--- src/rtl/binary_frame_loader.sv ---
// Thresholds a raster pixel stream to 1 bit and writes it into the binary image memory.
// Write strobe/data/address are registered one cycle after pixel acceptance; start two cycles after the final pixel.
// No backpressure: pixels are accepted whenever presented in IDLE(+SOF) or FILL, and ignored otherwise.
module binary_frame_loader #(
  parameter int IMG_W = 160,
  parameter int IMG_H = 120
) (
  input  logic       clk,
  input  logic       reset,
  input  logic       pixValid,
  input  logic       pixSof,
  input  logic [7:0] pixData,
  input  logic [7:0] pixThreshold,
  input  logic       fullImageDone,
  input  logic       frameAck,
  output logic       memWriteEnable,
  output logic       memWriteData,
  output logic [7:0] xAddressOut,
  output logic [7:0] yAddressOut,
  output logic       start,
  output logic       busy,
  output logic       frameError,
  output logic [7:0] droppedFrames
);

  // Last column/row expressed in 8 bits so a 256-wide/high image wraps at 255 by compare, not by overflow.
  localparam logic [7:0] LAST_X = 8'(IMG_W - 1);
  localparam logic [7:0] LAST_Y = 8'(IMG_H - 1);

  typedef enum logic [1:0] {
    S_IDLE,
    S_FILL,
    S_RUN,
    S_HOLD
  } state_t;

  state_t     r_state;
  state_t     w_state_next;
  logic [7:0] r_col;
  logic [7:0] r_row;
  logic [7:0] w_col_next;
  logic [7:0] w_row_next;
  logic       w_wr;
  logic [7:0] w_wr_x;
  logic [7:0] w_wr_y;
  logic       w_bit;
  logic       w_err;
  logic       w_drop_inc;
  logic       w_start_next;

  logic       r_we;
  logic       r_wd;
  logic [7:0] r_x;
  logic [7:0] r_y;
  logic       r_start;
  logic       r_err;
  logic [7:0] r_drop;

  assign w_bit = (pixData > pixThreshold);

  // State register and raster counters.
  always_ff @(posedge clk) begin
    if (reset) begin
      r_state <= S_IDLE;
      r_col   <= 8'd0;
      r_row   <= 8'd0;
    end else begin
      r_state <= w_state_next;
      r_col   <= w_col_next;
      r_row   <= w_row_next;
    end
  end

  // Next state, counter advance, write request and start/drop decisions.
  always_comb begin
    w_state_next = r_state;
    w_col_next   = r_col;
    w_row_next   = r_row;
    w_wr         = 1'b0;
    w_wr_x       = 8'd0;
    w_wr_y       = 8'd0;
    w_err        = 1'b0;
    w_drop_inc   = 1'b0;
    w_start_next = 1'b0;
    case (r_state)
      S_IDLE: begin
        if (pixValid && pixSof) begin
          w_wr         = 1'b1;
          w_col_next   = 8'd1;
          w_row_next   = 8'd0;
          w_state_next = S_FILL;
        end
      end
      S_FILL: begin
        if (pixValid) begin
          w_wr = 1'b1;
          if (pixSof) begin
            // A new frame started before the old one finished: restart at the origin.
            w_err      = 1'b1;
            w_col_next = 8'd1;
            w_row_next = 8'd0;
          end else begin
            w_wr_x = r_col;
            w_wr_y = r_row;
            if (r_col == LAST_X) begin
              w_col_next = 8'd0;
              if (r_row == LAST_Y) begin
                w_row_next   = 8'd0;
                w_state_next = S_RUN;
              end else begin
                w_row_next = r_row + 8'd1;
              end
            end else begin
              w_col_next = r_col + 8'd1;
            end
          end
        end
      end
      S_RUN: begin
        w_start_next = 1'b1;
        w_drop_inc   = pixValid && pixSof;
        if (fullImageDone) begin
          w_state_next = S_HOLD;
        end
      end
      S_HOLD: begin
        // start stays up so the engine's result remains valid until the host has read it.
        w_drop_inc = pixValid && pixSof;
        if (frameAck) begin
          w_state_next = S_IDLE;
        end else begin
          w_start_next = 1'b1;
        end
      end
      default: begin
        w_state_next = S_IDLE;
      end
    endcase
  end

  // Registered memory write port, start, error pulse and saturating drop counter.
  always_ff @(posedge clk) begin
    if (reset) begin
      r_we    <= 1'b0;
      r_wd    <= 1'b0;
      r_x     <= 8'd0;
      r_y     <= 8'd0;
      r_start <= 1'b0;
      r_err   <= 1'b0;
      r_drop  <= 8'd0;
    end else begin
      r_we    <= w_wr;
      r_start <= w_start_next;
      r_err   <= w_err;
      if (w_wr) begin
        r_wd <= w_bit;
        r_x  <= w_wr_x;
        r_y  <= w_wr_y;
      end
      if (w_drop_inc && (r_drop != 8'hFF)) begin
        r_drop <= r_drop + 8'd1;
      end
    end
  end

  assign memWriteEnable = r_we;
  assign memWriteData   = r_wd;
  assign xAddressOut    = r_x;
  assign yAddressOut    = r_y;
  assign start          = r_start;
  assign frameError     = r_err;
  assign droppedFrames  = r_drop;
  assign busy           = (r_state != S_IDLE);

endmodule

--- config.mk ---
export PLATFORM = ihp-sg13g2
export DESIGN_NAME = binary_frame_loader
export DESIGN_NICKNAME = d
export VERILOG_FILES = /design/src/rtl/binary_frame_loader.sv
export SDC_FILE = /design/constraint.sdc
export NUM_CORES = 1
export LEC_CHECK = 0
export BUFFER_PORTS_ARGS = -buffer_cell sg13g2_buf_2
export CAP_MARGIN = 20
export CORE_MARGIN = 20
export CORE_UTILIZATION = 60
export CTS_CLUSTER_SIZE = 7
export DETAILED_ROUTE_END_ITERATION = 16
export PLACE_DENSITY = 0.89
export SLEW_MARGIN = 20
export SYNTH_ARGS = -nofsm -noshare
export SYNTH_HDL_FRONTEND = slang
export SYNTH_SLANG_ARGS = --single-unit
--- constraint.sdc ---
create_clock -name clk -period 3.42 [get_ports clk]
set_clock_uncertainty 0.1 [all_clocks]
set_input_delay 0.342 -clock clk [delete_from_list [all_inputs] [get_ports clk]]
set_output_delay 0.342 -clock clk [all_outputs]
set_load 0.01 [all_outputs]
### Yosys cells after proc, flatten, opt, wreduce, memory -nomap -nowiden

Cells that the tools add are included.

| operators by class | value |
|---|---|
| add/subtract/negate cells | 3 |
| $lt $le $gt $ge | 1 |
| equality and inequality tests | 14 |
| mux-type cells | 32 |
| bitwise operators | 2 |
| reduce and logical (&&, ||, !) cells | 10 |

Operators by type and width:

| operator | count |
|---|---|
| $mux 8 | 15 |
| $pmux 8 s2 | 2 |
| $add 8x1->8 const B | 3 |
| $mux 2 | 7 |
| $ne 2x2->1 const B | 7 |
| $eq 8x7->1 const B | 1 |
| $eq 8x8->1 const B | 1 |
| $gt 8x8->1 | 1 |
| $ne 8x8->1 const B | 1 |
| $pmux 2 s4 | 1 |
| $reduce_and 7->1 | 1 |
| $mux 1 | 5 |
| $eq 2x2->1 const B | 2 |
| $pmux 1 s2 | 2 |
| $reduce_and 4->1 | 1 |
| $reduce_bool 2->1 | 2 |
| $ne 3x3->1 const B | 1 |
| $reduce_and 3->1 | 1 |
| $reduce_or 3->1 | 1 |
| $eq 2x1->1 const B | 1 |
| $logic_and 1x1->1 | 2 |
| $logic_not 2->1 | 1 |
| $not 1->1 | 2 |
| $reduce_or 2->1 | 1 |

| storage, ports and cells | value |
|---|---|
| bits in registers | 46 |
| input bits | 22 |
| output and inout port bits | 29 |
| logic and storage cells | 72 |

### Depth between registers and ports, before layout

Gate-level depths: netlist of run 1.

| logic depth | value |
|---|---|
| word-level depth | 6 |
| gate-level depth with buffers | 7 |
| depth with buffers taken out | 5 |

### Worst setup path before layout of run 1

Ideal clock, no wire load.

| path | value |
|---|---|
| path kind | register to register |
| start | reg r_col[1] |
| end | reg r_state[0] |
| library setup time | 0.117 ns |
| arrival | 1.026 ns |
| required time | 3.203 ns |
| setup slack | 2.177 ns |
| cell stages (with the launch flop) | 7 |
| path buffers | 1 |
| clock period less this slack | 1.243 ns |
| path through | dfrbpq_1 and3_2 and4_1 buf_8 nand4_1 mux4_1 and2_1 |

| on the way | value |
|---|---|
| cells in the longest elaborated chain, start to end | 3 |

RTL lines:

| element | line | text |
|---|---|---|
| start: declaration | 39 | `logic [7:0] r_col;` |
| start signal: assignment | 69 | `r_col <= w_col_next;` |
| $eq 8x8->1 | 105 | `if (r_col == LAST_X) begin` |
| $ne 2x2->1 (no line) | -- |  |
| $reduce_and 7->1 (no line) | -- |  |
| end signal: assignment | 68 | `r_state <= w_state_next;` |
| end: declaration | 37 | `state_t r_state;` |

No other way between the ends.
A chain may end at the register's enable or synchronous reset.

### Final worst setup path of run 1

| path | value |
|---|---|
| start | reg r_col[0] |
| end | reg r_state[0] |

The elaborated chain is that of the path after synthesis.

==> summary.md, run 1 <==
| Metric | Value |
|---|---|
| Setup TNS Final | 0 ns |
| Vias | 2,097 |
| Critical path's largest stage delay | 0.26 ns |
| WP depth | 5 |
| Worst r2r src | r_col[0] |
| Fillcell total | 336 |
| Final Wtd Congestion | 0.517 |
| ANT nets after route | 0 |
| Skew-Pair Late Insertion Delay | 0.23 ns |
| PostCTS Resize Cnt | 0 |
| Share of layout cells above drive strength 1 | 0.172 |
| Leakage power | 138 nW |
| # Taps | 0 |
| Crit path max fanout | 7 |
| DRT iter0 DRCs | 179 |
| Core area | 7110 sq um |
| Unique masters post-synth | 34 |
| CTS tree | done |
| P&R area growth vs syn | 19.0% |
| Reg clk slew, reported paths | 0.05 ns |
| DR pass1 iterations | 4 |
| Dominant cells by area after synthesis | dfrbpq_1 51%, nor2_1 7.1%, a22oi_1 5.2% |
| Max VDD drop | 1.30 mV |
| Hold buffer count at cts | 0 |
| H-tree levels | 3 |
| First-pass GRT wire length | 12,800 um |
| IO Pins | 51 |
| Worst setup EP type | flip-flop |
| Post-CTS setup buffers | 0 |
| Number of global-route vias before repair | 2,089 |
| Post-Syn Instances | 266 |
| CP required | 3.44 ns |
| RSZ-0062 raised after global routing | false |
| Endpoints failing setup | 0 |
| Relative slew margins | 0.838 |
| Post-synthesis cell area | 4420 sq um |
| Cell area power density | 189 nW/um^2 |
| Yosys warnings | 1 |
| Syn avg cell area | 16.6 sq um |
| Slew Limit Fails | 0 |
| Crit path to | r_state[0] |
| Final Cycle Share | 0.419 |
| Mux share of post-synthesis cell area | 0.00862 |
| Measured slew at the worst slew-check pin | 0.407 ns |
| CP bufs+invs | 0 |
| Port bufs | 50 |
| Largest family of logic cells by synthesized area | simple AND/OR/NAND/NOR gates |
| Post-synthesis simple-gate area fraction | 0.260 |
| Reg2Reg Depth | 5 |
| DP Wirelength | 6470 um |
| Status | finished, final reports clean |
| CTS sink cnt | 46 |
| Final Hold Viols | 0 |
| Yosys top cell by area | dfrbpq_1 |
| CP top delay family | simple AND/OR/NAND/NOR gates |
| Fmax | 698 MHz |
| Most common cell after layout, fill and taps aside | buf_2 |
| Initial Util | 0.622 |
| Nets@finish | 394 |
| Final Total Pwr | 0.996 mW |
| Max-cap viol count | 0 |
| Die H | 126 um |
| CTS buffer count | 9 |
| FF-to-FF End | r_state[0] |
| Die Footprint | 15,800 sq um |
| Largest net degree at the start of global routing | 9 |
| Wirelength per Cell | 21.8 um |
| Routed wire length | 8100 um |
| Grt ovf | 0 |
| Most frequent cells in the layout | 50 x buf_2, 46 x dfrbpq_1, 46 x tiehi, 43 x nor2_1, 21 x a22oi_1 |
| Fraction of the mapped netlist area in compound gates | 0.114 |
| Worst Setup Path Type | reg2reg |
| GRT Total Usage | 0.0726 |
| Initial antenna violation count | 0 |
| DR DRC count | 0 |
| Max-fanout violation count | 0 |
| Bufs on Longest Clock Path | 2 |
| Worst path cell trace | and3_2, and4_1, nand4_1, mux4_1, and2_1 |
| Synth top area share | 0.510 |
| Horiz. Die Dim | 126 um |
| Top FF cell, synth | dfrbpq_1 |
| Critical path's slowest cell | and4_1 |
| Std-Cell Rows | 22 |
| Worst Setup SP | r_col[0] |
| Post-synthesis sequential area ratio | 0.510 |
| Synth Register Bits | 46 |
| Vias/cell | 5.64 |
| FF-to-FF setup slack | 1.99 ns |
| Fin crit period | 1.43 ns |
| Root Buffer | buf_4 |
| Arrival @ worst endpoint | 1.45 ns |
| HP Class | in2reg |
| Startpoint types | flip-flop |
| Inserted Diodes | 0 |
| Xor and xnor fraction of the mapped netlist area | 0.0525 |
per-stage QoR:
step | cells | area (sq um) | util | hold slack [ns] | setup slack, ns
global route | 372 | 5260 | 0.741 | 0.193 | 1.87
floorplan | 311 | 4750 | - | 0.173 | 2.18
global placement | 361 | 5120 | 0.721 | 0.189 | 1.97
detailed placement | 361 | 5120 | 0.721 | 0.208 | 1.97
CTS | 372 | 5260 | 0.741 | 0.191 | 1.99
finish | 372 | 5260 | 0.741 | 0.194 | 1.99
cells in the mapped netlist, types with 3 or more instances:
master	number
inv_1	14
buf_1	6
a21oi_1	9
a22oi_1	21
nor3_1	10
a221oi_1	3
nand2b_1	12
xor2_1	6
nor2_1	43
nand2_1	15
and2_1	4
and4_1	4
dfrbpq_1	46
nand3_1	7
xnor2_1	10
o21ai_1	14
or2_1	5
or3_1	4
nor4_1	4
nor2b_1	6
nand4_1	7
cells by family after synthesis:
logic type / after synthesis
buffers and inverters: 25
DFF: 46
and+or+nand+nor: 128
muxes: 1
other: 1
xor gates and xnor gates: 16
AOI/OAI and AO/OA: 49
report_power, final:
part           internal, mW  switching (mW)
registers             0.730         0.00265
clock network        0.0983           0.110
logic                0.0215          0.0337
total                 0.850           0.146
cell type report:
type	count	area, sq um	area share
clock inverters	2	10.9	0.00207
multi-input cells	194	1930	0.366
flip-flops and latches	46	2250	0.428
repair buffers	61	533	0.101
tie cells	46	334	0.0634
clock buffers	9	131	0.0248
inverters	14	76.2	0.0145
flip-flops by register name (all words and copies together), names as in the netlist:
name and cells:
droppedFrames 8, xAddressOut 8, start 1, r_col 8, memWriteData 1, memWriteEnable 1
yAddressOut 8, r_row 8, frameError 1, r_state 2
how the worst min path moves through the flow:
stage / from / end / cells after the start
after floorplan: r_row[6] / r_row[6] / 2
after global placement: xAddressOut[0] / xAddressOut[0] / 2
after detailed placement: xAddressOut[0] / xAddressOut[0] / 2
after CTS: reset / r_row[0] / 2
after global routing: reset / r_row[0] / 2
final: reset / r_row[0] / 2
layer usage:
metal | vias up | wire (um) | global-route usage
Metal1 | 1126 | - | -
Metal2 | 913 | 4530 | 0.202
Metal3 | 56 | 3240 | 0.102
Metal4 | 2 | 296 | 0
Metal5 | - | 30 | 0
(Power assumes the default switching activity.)
==> inputs of run 2 (changes only) <==
CORE_UTILIZATION = 50   (was 60)
PLACE_DENSITY = 0.79   (was 0.89)
clock period = 1.2 ns   (was 3.42 ns; I/O delays follow)
==> summary.md, run 2 (same netlist as run 1, synthesis figures left out) <==
| Metric | Value |
|---|---|
| Arrival @ worst endpoint | 1.24 ns (-0.21 ns) |
| Final Hold Viols | 0 (unchanged) |
| Status | finished, violations left |
| Violated checks | negative setup slack |
| CTS buffer count | 9 (unchanged) |
| Cell area power density | 511 nW/um^2 (+170%) |
| Vias | 2,287 (+9.1%) |
| Max VDD drop | 6.16 mV (+370%) |
| Finished Cell Area | 5750 sq um (+9.3%) |
| Bufs on Longest Clock Path | 2 (unchanged) |
| Largest net degree at the start of global routing | 9 (unchanged) |
| Final Total Pwr | 2.94 mW (+200%) |
| Vias/cell | 5.36 (-5.0%) |
| Port bufs | 50 (unchanged) |
| IO Pins | 51 (unchanged) |
| Relative slew margins | 0.913 (+0.0750) |
| Share of layout cells above drive strength 1 | 0.201 (+0.0294) |
| Critical path's largest stage delay | 0.19 ns (-0.07 ns) |
| Measured slew at the worst slew-check pin | 0.219 ns (-0.188 ns) |
| Max-fanout violation count | 0 (unchanged) |
| CTS tree | done |
| Final Wtd Congestion | 0.488 (-5.6%) |
| # Taps | 0 (unchanged) |
| Inserted Diodes | 0 (unchanged) |
| Max-cap viol count | 0 (unchanged) |
| Horiz. Die Dim | 134 um (+6.5%) |
| Wirelength per Cell | 21.3 um (-2.2%) |
| First-pass GRT wire length | 13,900 um (+8.3%) |
| Worst path cell trace | and3_2, and4_1, buf_2, buf_2, nand4_1, xor2_1, nor2_1 |
| CTS sink cnt | 46 (unchanged) |
| Die Footprint | 18,000 sq um (+13%) |
| Metal3 wire len | 3670 um (+13%) |
| Std-Cell Rows | 24 (+9.1%) |
| Final Cycle Share | 1.02 (+0.600) |
| Initial antenna violation count | 0 (unchanged) |
| Leakage power | 198 nW (+44%) |
| Critical path's slowest cell | dfrbpq_2 |
| P&R area growth vs syn | 30.1% |
| Pre-CTS WS | -0.0589 ns (-2.03 ns) |
| Worst setup EP type | flip-flop |
| CP bufs+invs | 2 (+2) |
| Skew-Pair Late Insertion Delay | 0.24 ns (about the same) |
| Slew Limit Fails | 0 (unchanged) |
| Fmax | 818 MHz (+17%) |
| Initial Util | 0.521 (-0.102) |
| Core area | 8490 sq um (+20%) |
| Most frequent cells in the layout | 59 x buf_2, 53 x buf_1, 46 x tiehi, 42 x nor2_1, 39 x dfrbpq_1 |
| DR pass1 iterations | 4 (unchanged) |
| Crit path max fanout | 3 (-4) |
| Die H | 134 um (+6.5%) |
| GRT Total Usage | 0.0710 (-0.00165) |
| Worst Setup Path Type | reg2reg |
| CP top delay family | simple AND/OR/NAND/NOR gates |
| H-tree levels | 3 (unchanged) |
| Wire length on Metal2 | 4890 um (+8.0%) |
| Grt ovf | 0 (unchanged) |
| Most common cell after layout, fill and taps aside | buf_2 |
| Reg clk slew, reported paths | 0.05 ns (about the same) |
| DP Wirelength | 6970 um (+7.7%) |
| HP Class | in2reg |
| Utilization after layout | 0.678 (-0.0632) |
| Root Buffer | buf_4 |
| Final worst slack | -0.0222 ns (-2.01 ns) |
| CP required | 1.21 ns (-2.23 ns) |
| RSZ-0062 raised after global routing | true |
| DR DRC count | 0 (unchanged) |
| Endpoints failing setup | 6 (+6) |
| Layout Cells excl Fill | 427 (+15%) |
| Dpl cells | 394 (+9.1%) |
| Fin crit period | 1.22 ns (-0.211 ns) |
| DR WL Metal4 | 532 um (+80%) |
| DP Area | 5370 sq um (+4.9%) |
| Routed wire length | 9100 um (+12%) |
| Number of global-route vias before repair | 2,331 (+12%) |
| DRT iter0 DRCs | 128 (-28%) |
| ANT nets after route | 0 (unchanged) |
| Startpoint types | flip-flop |
| Cell repeated most along the worst path | buf_2 |
| Nets@finish | 444 (+13%) |
run 2: cell count changes in the layout (fill, tap and decap cells not counted), sizes merged:
cell         before  now
dlygate4sd3       0    2
buf              70  123
run 2: layout make-up:
class / count / area [sq um]
flip-flops and latches: 46 / 2270
fillers: 429 / 2740
clock buffers: 14 / 167
clock inverters: 2 / 10.9
inverters: 14 / 76.2
repair buffers: 111 / 945
multi-input cells: 194 / 1950
tie cells: 46 / 334
run 2: per-layer routing:
metal,part of all wire,up-vias,GRT usage
Metal1,-,1229,-
Metal2,0.54,989,0.187
Metal3,0.40,69,0.105
Metal4,0.058,0,0.00293
Metal5,0,-,0
run 2: final timing paths:
check                   end           start  depth (start not counted)  slack, ns
min reg2reg  xAddressOut[3]  xAddressOut[3]                          2       0.22
max reg2reg        r_row[2]        r_col[0]                          7      -0.02
max                r_row[2]        r_col[0]                          7      -0.02
min                   start        frameAck                          3       0.06
run 2: metrics by stage:
step	setup TNS [ns]	hold WS [ns]
after floorplan	0	0.124
after global placement	-0.138	0.194
after detailed placement	-0.517	0.212
after CTS	-0.00764	0.0389
after global routing	-0.502	0.0380
final	-0.0791	0.0592
run 2: power breakdown:
group          switching, mW  total (mW)  internal (mW)
Combinational          0.108       0.185         0.0768
Clock                  0.344       0.671          0.327
Sequential           0.00387        2.08           2.08
run 2: worst register-to-register path: stages (launching register included):
cell and delay (ns):
dfrbpq_2 0.19, and3_2 0.14, and4_1 0.17, buf_2 0.10, buf_2 0.08, nand4_1 0.12
xor2_1 0.13, nor2_1 0.06
run 2: timing repair:
action / CTS / global route
pin swaps: 6 / 14
hold buffers: 2 / 0
setup buffers: 5 / 10
endpoints found under the setup margin: 19 / 35
hold endpoints to repair: 2 / 0
gates resized for setup: 1 / 18
==> inputs of run 3 (changes only) <==
--- a/config.mk
+++ b/config.mk
@@ -9,8 +9,9 @@
 export CAP_MARGIN = 20
 export CORE_MARGIN = 20
-export CORE_UTILIZATION = 50
+export CORE_UTILIZATION = 45
 export CTS_CLUSTER_SIZE = 7
 export DETAILED_ROUTE_END_ITERATION = 16
-export PLACE_DENSITY = 0.79
+export HOLD_SLACK_MARGIN = 0.06
+export PLACE_DENSITY = 0.73
 export SLEW_MARGIN = 20
 export SYNTH_ARGS = -nofsm -noshare
==> constraint.sdc (replaced) <==
create_clock -name clk -period 1.2 [get_ports clk]
set_clock_uncertainty 0.1 [all_clocks]
set_input_delay 0.06 -clock clk [delete_from_list [all_inputs] [get_ports clk]]
set_output_delay 0.06 -clock clk [all_outputs]
set_load 0.01 [all_outputs]
==> summary.md, run 3 (same netlist as run 1, synthesis figures left out) <==
| Metric | Value |
|---|---|
| Status | finished, violations left |
| Violated checks | negative setup slack |
| Arrival @ worst endpoint | 1.23 ns (about the same) |
| Initial antenna violation count | 0 (unchanged) |
| Sw Share | 0.156 (+0.00115) |
| Critical path's slowest cell | mux4_1 |
| Reg power frac | 0.705 (-0.004) |
| Wirelength per Cell | 21.1 um (-1.0%) |
| Worst Setup Path Type | reg2reg |
| Clock Power Share | 0.228 (about the same) |
| Crit path max fanout | 6 (+3) |
| IO Pins | 51 (unchanged) |
| DR WL Metal4 | 157 um (-70%) |
| Wire length on Metal2 | 5160 um (+5.5%) |
| Max-fanout violation count | 0 (unchanged) |
| Skew-Pair Late Insertion Delay | 0.23 ns (about the same) |
| # Taps | 0 (unchanged) |
| Largest net degree at the start of global routing | 9 (unchanged) |
| Routed wire length | 9000 um (-1.0%) |
| DR DRC count | 0 (unchanged) |
| Worst path cell trace | and3_2, and4_2, nand4_1, mux4_1, and2_1 |
| Initial Util | 0.473 (-0.0475) |
| Core area | 9340 sq um (+10%) |
| Die Footprint | 19,400 sq um (+7.7%) |
| Fin crit period | 1.20 ns (-0.0188 ns) |
| Crit path to | r_state[0] |
| Max-cap viol count | 0 (unchanged) |
| DP Wirelength | 6880 um (-1.3%) |
| Inserted Diodes | 0 (unchanged) |
| Number of global-route vias before repair | 2,270 (-2.6%) |
| Setup TNS Final | -0.00343 ns (+0.0756 ns) |
| Vias | 2,285 (-0.087%) |
| Pint | 2.49 mW (+0.44%) |
| Bufs on Longest Clock Path | 2 (unchanged) |
| Nets@finish | 444 (unchanged) |
| GRT Total Usage | 0.0631 (-0.00789) |
| ANT nets after route | 0 (unchanged) |
| Final Wtd Congestion | 0.488 (about the same) |
| Critical path's largest stage delay | 0.23 ns (+0.04 ns) |
| Fmax | 831 MHz (+1.6%) |
| Layout Cells excl Fill | 427 (unchanged) |
| DR pass1 iterations | 4 (unchanged) |
| Root Buffer | buf_4 |
| Most common cell after layout, fill and taps aside | buf_2 |
| CP required | 1.22 ns (about the same) |
| CTS tree | done |
| CTS sink cnt | 46 (unchanged) |
| Reg2Reg Depth | 5 (-2) |
| FF-to-FF setup slack | -0.003 ns (+0.02 ns) |
| Leakage power | 245 nW (+24%) |
| WP depth | 5 (-2) |
| Measured slew at the worst slew-check pin | 0.214 ns (-0.00480 ns) |
| Share of layout cells above drive strength 1 | 0.185 (-0.0164) |
| Grt ovf | 0 (unchanged) |
| P&R area growth vs syn | 31.0% |
| CTS buffer count | 9 (unchanged) |
| FF-to-FF End | r_state[0] |
| RSZ-0062 raised after global routing | true |
| Reg clk slew, reported paths | 0.05 ns (about the same) |
| DRT iter0 DRCs | 113 (-12%) |
| Horiz. Die Dim | 139 um (+3.8%) |
| Std-Cell Rows | 25 (+4.2%) |
| Final worst slack | -0.00343 ns (+0.0188 ns) |
| Fillcell total | 513 (+20%) |
| Most frequent cells in the layout | 55 x buf_2, 51 x buf_1, 46 x tiehi, 41 x nor2_1, 41 x dfrbpq_1 |
| P_sw | 0.462 mW (+1.3%) |
| Relative slew margins | 0.915 (+0.00192) |
| Port bufs | 50 (unchanged) |
| Worst Setup SP | r_col[0] |
| Worst setup EP type | flip-flop |
| Dpl cells | 391 (-0.76%) |
| Final Cycle Share | 1.00 (-0.0156) |
| First-pass GRT wire length | 13,700 um (-1.2%) |
| HP Class | in2reg |
| Worst r2r src | r_col[0] |
| Die H | 139 um (+3.8%) |
| Slew Limit Fails | 0 (unchanged) |
| Comb power frac | 0.067 (+0.004) |
| CP bufs+invs | 0 (-2) |
| Endpoints failing setup | 1 (-5) |
| Final Hold Viols | 0 (unchanged) |
| Vias/cell | 5.35 (about the same) |
| Max VDD drop | 7.01 mV (+14%) |
| Pre-CTS WS | -0.0166 ns (+0.0423 ns) |
| H-tree levels | 3 (unchanged) |
| Metal3 wire len | 3680 um (+0.25%) |
| CP top delay family | simple AND/OR/NAND/NOR gates |
| Final Total Pwr | 2.96 mW (+0.58%) |
| Cell area power density | 511 nW/um^2 (about the same) |
| Startpoint types | flip-flop |
run 3: how the worst min path moves through the flow:
stage,endpoint,startpoint,slack (ns),depth (start not counted)
finish,memWriteData,pixData[3],0.09,5
global route,memWriteData,pixData[3],0.08,5
CTS,memWriteData,pixData[3],0.06,5
detailed placement,r_row[0],reset,0.17,2
global placement,r_row[0],reset,0.16,2
floorplan,r_row[7],pixValid,0.06,2
run 3: area by class of cell:
class	instances	area, sq um	share of cell area
Clock inverter	2	10.9	0.00188
Sequential cell	46	2260	0.391
Clock buffer	14	167	0.0288
Multi-Input combinational cell	194	1940	0.335
Timing Repair Buffer	111	1000	0.173
Tie cell	46	334	0.0576
Inverter	14	76.2	0.0132
run 3: repair_timing:
| action | 4_1_cts | 5_1_grt |
|---|---|---|
| resized for setup | 3 | 9 |
| setup buffers | 1 | 10 |
| endpoints found under the setup margin | 6 | 33 |
| endpoints found under the hold margin | 11 | 0 |
| pin swaps | 4 | 11 |
| hold buffers | 9 | 0 |
run 3: metrics by stage:
stage | area (sq um) | util | hold slack (ns)
floorplan | 4750 | - | 0.0642
global placement | 5360 | 0.574 | 0.157
detailed placement | 5360 | 0.574 | 0.174
CTS | 5700 | 0.610 | 0.0615
global route | 5790 | 0.620 | 0.0832
finish | 5790 | 0.620 | 0.0869
run 3: per-layer routing:
layer,up-vias,global-route usage,part of all wire
Metal2,1013,0.163,0.57
Metal4,0,0.00168,0.017
Metal1,1235,-,-
Metal3,37,0.0966,0.41
Metal5,-,0,0
run 3: power groups by stage:
| stage | combinational [mW] | sequential [mW] | clock [mW] |
|---|---|---|---|
| after floorplan | 0.0982 | 2.11 | 0 |
| after global placement | 0.165 | 2.11 | 0 |
| after detailed placement | 0.167 | 2.11 | 0 |
| after CTS | 0.187 | 2.08 | 0.701 |
| after global routing | 0.216 | 2.08 | 0.760 |
| final | 0.197 | 2.08 | 0.675 |
run 3: worst reg2reg max path, stage delays in order, from the launching register on:
cell      delay, ns
dfrbpq_2       0.19
and3_2         0.14
and4_2         0.20
nand4_1        0.16
mux4_1         0.23
and2_1         0.08
